$ cat src/rtl/led_pattern_sequencer.sv
// led_pattern_sequencer
//   Programmable multi-LED blink sequencer (clk_slow domain). Walks a table of
//   {mask, on-time, off-time} entries, driving N_LED outputs, with one-shot or
//   looped playback, start/stop control and live table writes.
// Ports
//   clk_slow, i_RST (async, active-high)
//   i_START / i_STOP / i_LOOP      playback control
//   i_CFG_WE/ADDR/MASK/ON/OFF      table write port
//   o_LED   registered LED drive
//   o_BUSY  high while in ON/OFF
//   o_DONE  one-cycle pulse on normal completion
//   o_STEP  current step (0 in IDLE)
module led_pattern_sequencer #(
  parameter int N_LED       = 4,
  parameter int N_STEP      = 4,
  parameter int STEP_W      = 2,
  parameter int CNT_W       = 8,
  parameter int DEFAULT_ON  = 2,
  parameter int DEFAULT_OFF = 3
) (
  input  logic              clk_slow,
  input  logic              i_RST,
  input  logic              i_START,
  input  logic              i_STOP,
  input  logic              i_LOOP,
  input  logic              i_CFG_WE,
  input  logic [STEP_W-1:0] i_CFG_ADDR,
  input  logic [N_LED-1:0]  i_CFG_MASK,
  input  logic [CNT_W-1:0]  i_CFG_ON,
  input  logic [CNT_W-1:0]  i_CFG_OFF,
  output logic [N_LED-1:0]  o_LED,
  output logic              o_BUSY,
  output logic              o_DONE,
  output logic [STEP_W-1:0] o_STEP
);

  typedef enum logic [1:0] {S_IDLE, S_ON, S_OFF} state_t;

  typedef struct packed {
    logic [N_LED-1:0] mask;
    logic [CNT_W-1:0] on_t;
    logic [CNT_W-1:0] off_t;
  } entry_t;

  localparam logic [STEP_W-1:0] LAST = STEP_W'(N_STEP - 1);

  function automatic entry_t dflt_entry(input int i);
    entry_t e;
    e.mask  = N_LED'(1) << (i % N_LED);
    e.on_t  = CNT_W'(DEFAULT_ON);
    e.off_t = CNT_W'(DEFAULT_OFF);
    return e;
  endfunction

  state_t            state_q, state_d;
  logic [CNT_W-1:0]  cnt_q, cnt_d;
  logic [CNT_W-1:0]  off_cur_q, off_cur_d;  // off-time latched at step entry
  logic [STEP_W-1:0] step_q, step_d;
  logic [N_LED-1:0]  led_q, led_d;
  logic              busy_q, busy_d;
  logic              done_q, done_d;
  entry_t            tbl_q [N_STEP];
  entry_t            tbl_d [N_STEP];

  logic              enter, eos, go_idle;
  logic [STEP_W-1:0] enter_step;
  entry_t            ent;

  always_comb begin
    state_d    = state_q;
    cnt_d      = cnt_q;
    off_cur_d  = off_cur_q;
    step_d     = step_q;
    led_d      = led_q;
    busy_d     = busy_q;
    done_d     = 1'b0;
    enter      = 1'b0;
    eos        = 1'b0;
    go_idle    = 1'b0;
    enter_step = step_q + STEP_W'(1);  // wraps LAST -> 0 for looping
    ent        = '0;
    for (int i = 0; i < N_STEP; i++) tbl_d[i] = tbl_q[i];
    if (i_CFG_WE) tbl_d[i_CFG_ADDR] = {i_CFG_MASK, i_CFG_ON, i_CFG_OFF};

    case (state_q)
      S_IDLE: if (i_START && !i_STOP) begin
        enter      = 1'b1;
        enter_step = '0;
      end
      S_ON: begin
        if (i_STOP)             go_idle = 1'b1;
        else if (cnt_q != '0)   cnt_d = cnt_q - CNT_W'(1);
        else if (off_cur_q != '0) begin
          state_d = S_OFF;
          cnt_d   = off_cur_q - CNT_W'(1);
          led_d   = '0;
        end
        else                    eos = 1'b1;
      end
      S_OFF: begin
        if (i_STOP)             go_idle = 1'b1;
        else if (cnt_q != '0)   cnt_d = cnt_q - CNT_W'(1);
        else                    eos = 1'b1;
      end
      default:                  go_idle = 1'b1;
    endcase

    if (eos) begin
      if (step_q != LAST || i_LOOP) enter = 1'b1;
      else begin
        go_idle = 1'b1;
        done_d  = 1'b1;
      end
    end

    if (go_idle) begin
      state_d = S_IDLE;
      led_d   = '0;
      busy_d  = 1'b0;
      step_d  = '0;
      cnt_d   = '0;
    end

    // Table is read pre-edge, so a write landing on the entry edge is not seen.
    if (enter) begin
      ent       = tbl_q[enter_step];
      state_d   = S_ON;
      step_d    = enter_step;
      led_d     = ent.mask;
      busy_d    = 1'b1;
      cnt_d     = (ent.on_t == '0) ? '0 : ent.on_t - CNT_W'(1);
      off_cur_d = ent.off_t;
    end
  end

  always_ff @(posedge clk_slow or posedge i_RST) begin
    if (i_RST) begin
      state_q   <= S_IDLE;
      cnt_q     <= '0;
      off_cur_q <= '0;
      step_q    <= '0;
      led_q     <= '0;
      busy_q    <= 1'b0;
      done_q    <= 1'b0;
      for (int i = 0; i < N_STEP; i++) tbl_q[i] <= dflt_entry(i);
    end else begin
      state_q   <= state_d;
      cnt_q     <= cnt_d;
      off_cur_q <= off_cur_d;
      step_q    <= step_d;
      led_q     <= led_d;
      busy_q    <= busy_d;
      done_q    <= done_d;
      for (int i = 0; i < N_STEP; i++) tbl_q[i] <= tbl_d[i];
    end
  end

  assign o_LED  = led_q;
  assign o_BUSY = busy_q;
  assign o_DONE = done_q;
  assign o_STEP = step_q;

endmodule
$ cat config.mk
export PLATFORM = ihp-sg13g2
export DESIGN_NAME = led_pattern_sequencer
export DESIGN_NICKNAME = d
export VERILOG_FILES = /design/src/rtl/led_pattern_sequencer.sv
export SDC_FILE = /design/constraint.sdc
export NUM_CORES = 1
export LEC_CHECK = 0
export BUFFER_PORTS_ARGS = -buffer_cell sg13g2_buf_1
export CAP_MARGIN = 10
export CORE_ASPECT_RATIO = 0.8
export CORE_MARGIN = 24
export CORE_UTILIZATION = 29
export DETAILED_ROUTE_END_ITERATION = 10
export GPL_ROUTABILITY_DRIVEN = 1
export SETUP_SLACK_MARGIN = 0.02
export SLEW_MARGIN = 40
export SYNTH_ARGS = -nofsm -noshare
export SYNTH_HDL_FRONTEND = slang
export SYNTH_SLANG_ARGS = --single-unit
$ cat constraint.sdc
create_clock -name clk_slow -period 2.9 [get_ports clk_slow]
set_input_delay 0.435 -clock clk_slow [delete_from_list [all_inputs] [get_ports clk_slow]]
set_output_delay 0.435 -clock clk_slow [all_outputs]
set_load 0.01 [all_outputs]
==> qor.csv <==
stage,metric,value,unit
timing,drv_fanout,1,
cts,cts_setup_buffers,0,
routing,viasPerCell,6.926,
cts,cts-hold-fix-buffers,0,
timing,rsz0062_at_grt,false,
critical_path,crit_fanout,8,
synth,synth_nets,482,
placed_design,io_buffers,35,
routing,wl_per_cell,31.78,um
cts,cts-htree-levels,4,
synth,ys_types,33,
pwr,switching_share,0.2152,
cts,cts_inserted_buffers,17,
routing,first_iter_violations,147,
routing,final_antenna_net_count,0,
routing,vias,3643,
cts,cts_tree,done,
pwr,seq_power_share,0.554,
critical_path,arrival,1950,ps
global_route,grt_pass1_vias,3975,
die,die_w,250.4,um
timing,tightest_slew,488.3,ps
pwr,power_switching,0.0009922,W
timing,fmax,560.7,MHz
global_route,grt_max_degree,17,
routing,routed-wl-metal4,305,um
synth,ys.flop_type,dfrbpq_1,
placed_design,dp_hpwl,12.82,mm
critical_path,setup.worst_path.start_class,flip-flop,
pwr,power.leakage,1418,nW
critical_path,critPathCaptureType,flip-flop,
pwr,vdd_drop_max,3834,uV
die,core,32080,um2
min_path,hp-class,flip-flop to flip-flop,
critical_path,worst_r2r_path_depth,9,
cells_and_area,syn_to_final_growth,10.80,%
cells_and_area,drive_above_1_share,0.04753,
synth,synth.area.mux_share,0.1989,
routing,drt-total-wl,16.72,mm
min_path,worstHoldPathCells,2,
cells_and_area,diodes,0,
global_route,grt_use_total,0.04317,
timing,skew,3.189,ps
outcome,status,"complete, but fails checks",
global_route,gr-total-overflow,0,
min_path,min_to,tbl_q[38]$_DFFE_PP1P_,
synth,yosys.area.top_type_share,0.5463,
cells_and_area,multiInputGateArea,3901,um2
outcome,violations,max-fanout violations,
cts,root_buffer,buf_8,
routing,drc,0,
cts,clk_path_buf_depth,2,
die,die_y,209.9,um
timing,setup_ws,1116,ps
placed_design,routabilityCongestion,0.4715,
synth,synth-simple-area-share,0.1193,
timing,setup_violations,0,
pwr,clkPwrFrac,0.273,
synth,yosysTopAreaCell,dfrbpq_1,
critical_path,reg2reg_slack,1120,ps
critical_path,timing.rr.start,o_STEP[1]$_DFFE_PP0P_,
critical_path,path_class,flip-flop to flip-flop,
synth,synth-compound-area-share,0.08297,
pwr,p_comb_frac,0.172,
timing,whs,288.6,ps
cells_and_area,nFillCells,2009,
critical_path,required,3070,ps
cells_and_area,layout.nets,550,
cells_and_area,ff_latch_area,5193,um2
synth,netlist_area,9506,um2
global_route,grt_pass1_wl,26.58,mm
routing,dr.max_layer_used,Metal4,
min_path,min_from,tbl_q[38]$_DFFE_PP1P_,
synth,syn_area_per_cell,20.94,um2
die,start_util,0.2963,
die,die_area,52570,um2
cts,clk_pin_slew,30,ps
cts,ctsResizeCount,0,
synth,synthCells,454,
die,std_cell_rows,42,
global_route,antenna_found_initial,0,
timing,fin_crit_sh,0.6150,
cts,clock_sink_count,106,
timing,fin_tns_setup,0,ps
timing,report.final.hold_viol_count,0,
pwr,p_per_area,437.6,nW/um2
cts,clk_latency,290,ps
synth,synth_comb_area_leader,multiplexers,
synth,yosysWarnings,1,
pwr,intPower,0.003616,W
timing,slew-limit-headroom,0.8053,
synth,ys_ff_latch,106,
die,taps,0,
critical_path,r2r_end,cnt_q[0]$_DFFE_PP0P_,
job,drv_cap,0,
routing,first_pass_iters,4,
timing,drv_slew,0,
die,io_pins,36,
synth,synth-xor-area-share,0.009163,
synth,synth_area_leaders,"dfrbpq_1 (55%), mux2_1 (15%), mux4_1 (4.8%)",
timing,fin_crit,1784,ps
routing,wl_metal2,8.393,mm
synth,yosysSeqAreaShare,0.5463,
placed_design,place_worst_setup_slack,872.3,ps
routing,dr_wl_metal3,8.016,mm
Yosys cell counts (2+ instances only):
| cell type | count |
|---|---|
| o21ai_1 | 31 |
| mux2_1 | 79 |
| a22oi_1 | 16 |
| nor4_1 | 5 |
| nor2b_1 | 7 |
| nand4_1 | 3 |
| a21o_1 | 10 |
| nand2_1 | 27 |
| mux4_1 | 12 |
| nor4_2 | 2 |
| nand3b_1 | 2 |
| or2_1 | 4 |
| and2_1 | 11 |
| nor2_2 | 2 |
| nand3_1 | 17 |
| nor3_1 | 6 |
| xnor2_1 | 5 |
| nand2b_1 | 18 |
| buf_8 | 4 |
| inv_1 | 18 |
| buf_1 | 17 |
| dfrbpq_1 | 106 |
| a21oi_1 | 18 |
| nor2_1 | 19 |
| buf_4 | 6 |
| a21oi_2 | 2 |
worst max-delay path, cell delays in order (launching register included):
cell	delay, ps
dfrbpq_1	220
buf_1	160
buf_1	220
nand2b_1	120
nand3_1	90
a22oi_1	200
and4_1	230
nand4_1	190
nand2_1	140
o21ai_1	80
state kept, by name, indices dropped and copies added (netlist names):
register / flops
cnt_q: 8
o_BUSY: 1
o_DONE: 1
o_LED: 4
o_STEP: 2
off_cur_q: 8
state_q: 2
tbl_q: 80
how the worst max path moves through the flow:
| stage | start | end | slack [ps] | depth (start not counted) |
|---|---|---|---|---|
| after detailed placement | i_STOP | o_LED[0]$_DFFE_PP0P_ | 870 | 8 |
| after CTS | o_STEP[1]$_DFFE_PP0P_ | cnt_q[0]$_DFFE_PP0P_ | 1120 | 9 |
| after global routing | o_STEP[1]$_DFFE_PP0P_ | cnt_q[0]$_DFFE_PP0P_ | 950 | 9 |
| final | o_STEP[1]$_DFFE_PP0P_ | cnt_q[0]$_DFFE_PP0P_ | 1120 | 9 |
| after floorplan | i_RST | cnt_q[0]$_DFFE_PP0P_ | 440 | 1 |
| after global placement | i_STOP | o_LED[1]$_DFFE_PP0P_ | 920 | 8 |
final cells by class:
cell class              count  share of cell area
clock buffers              17             0.07115
multi-input cells         302              0.3704
inverters                  18            0.009302
flip-flops and latches    106              0.4930
clock inverters             6            0.003101
repair buffers             77             0.05306
power groups by stage:
stage / sequential (W) / clock, W / combinational, W
after floorplan: 0.00253 / 0 / 0.000651
after global placement: 0.00257 / 0 / 0.000771
after detailed placement: 0.00257 / 0 / 0.000787
after CTS: 0.00256 / 0.00128 / 0.000797
after global routing: 0.00259 / 0.00133 / 0.000882
final: 0.00256 / 0.00126 / 0.000795
logic make-up (layout without fill, tap and decap cells):
family / Yosys count / count (layout)
compound gates: 78 / 78
buf+inv: 46 / 118
flops: 106 / 106
mux: 91 / 91
simple gates: 127 / 127
xor+xnor: 6 / 6
cells in the final DEF (no fill, tap or decap):
cell      count
inv_1        24
and4_1        1
nand4_1       3
a21o_1       10
nand2_2       1
a21oi_2       2
nand2_1      27
a22oi_1      16
xor2_1        1
mux4_1       12
nor3_1        6
a221oi_1      1
buf_8         1
a21oi_1      18
nor4_2        2
mux2_1       79
xnor2_1       5
or3_1         1
nor2b_2       1
and2_1       11
nor2_1       19
buf_16       16
nor2_2        2
nand3b_1      2
or2_1         4
dfrbpq_1    106
nand3_1      17
o21ai_1      31
nor4_1        5
nand2b_1     18
buf_1        77
nor2b_1       7
layer usage:
| metal | global-route usage | vias to the layer above |
|---|---|---|
| Metal5 | 0 | - |
| Metal1 | - | 1845 |
| Metal2 | 0.09768 | 1734 |
| Metal4 | 0.0002436 | 0 |
| Metal3 | 0.07656 | 64 |
through the flow:
step,utilization,power (W),std cells,area [um2]
3_5_place_dp,0.3039,0.003360,503,9751
5_1_grt,0.3283,0.004797,526,10530
3_3_place_gp,0.3039,0.003337,503,9751
2_1_floorplan,-,0.003180,454,9506
4_1_cts,0.3283,0.004631,526,10530
6_report,0.3283,0.004610,526,10530
Note: power is estimated with default switching activity, not from simulation.
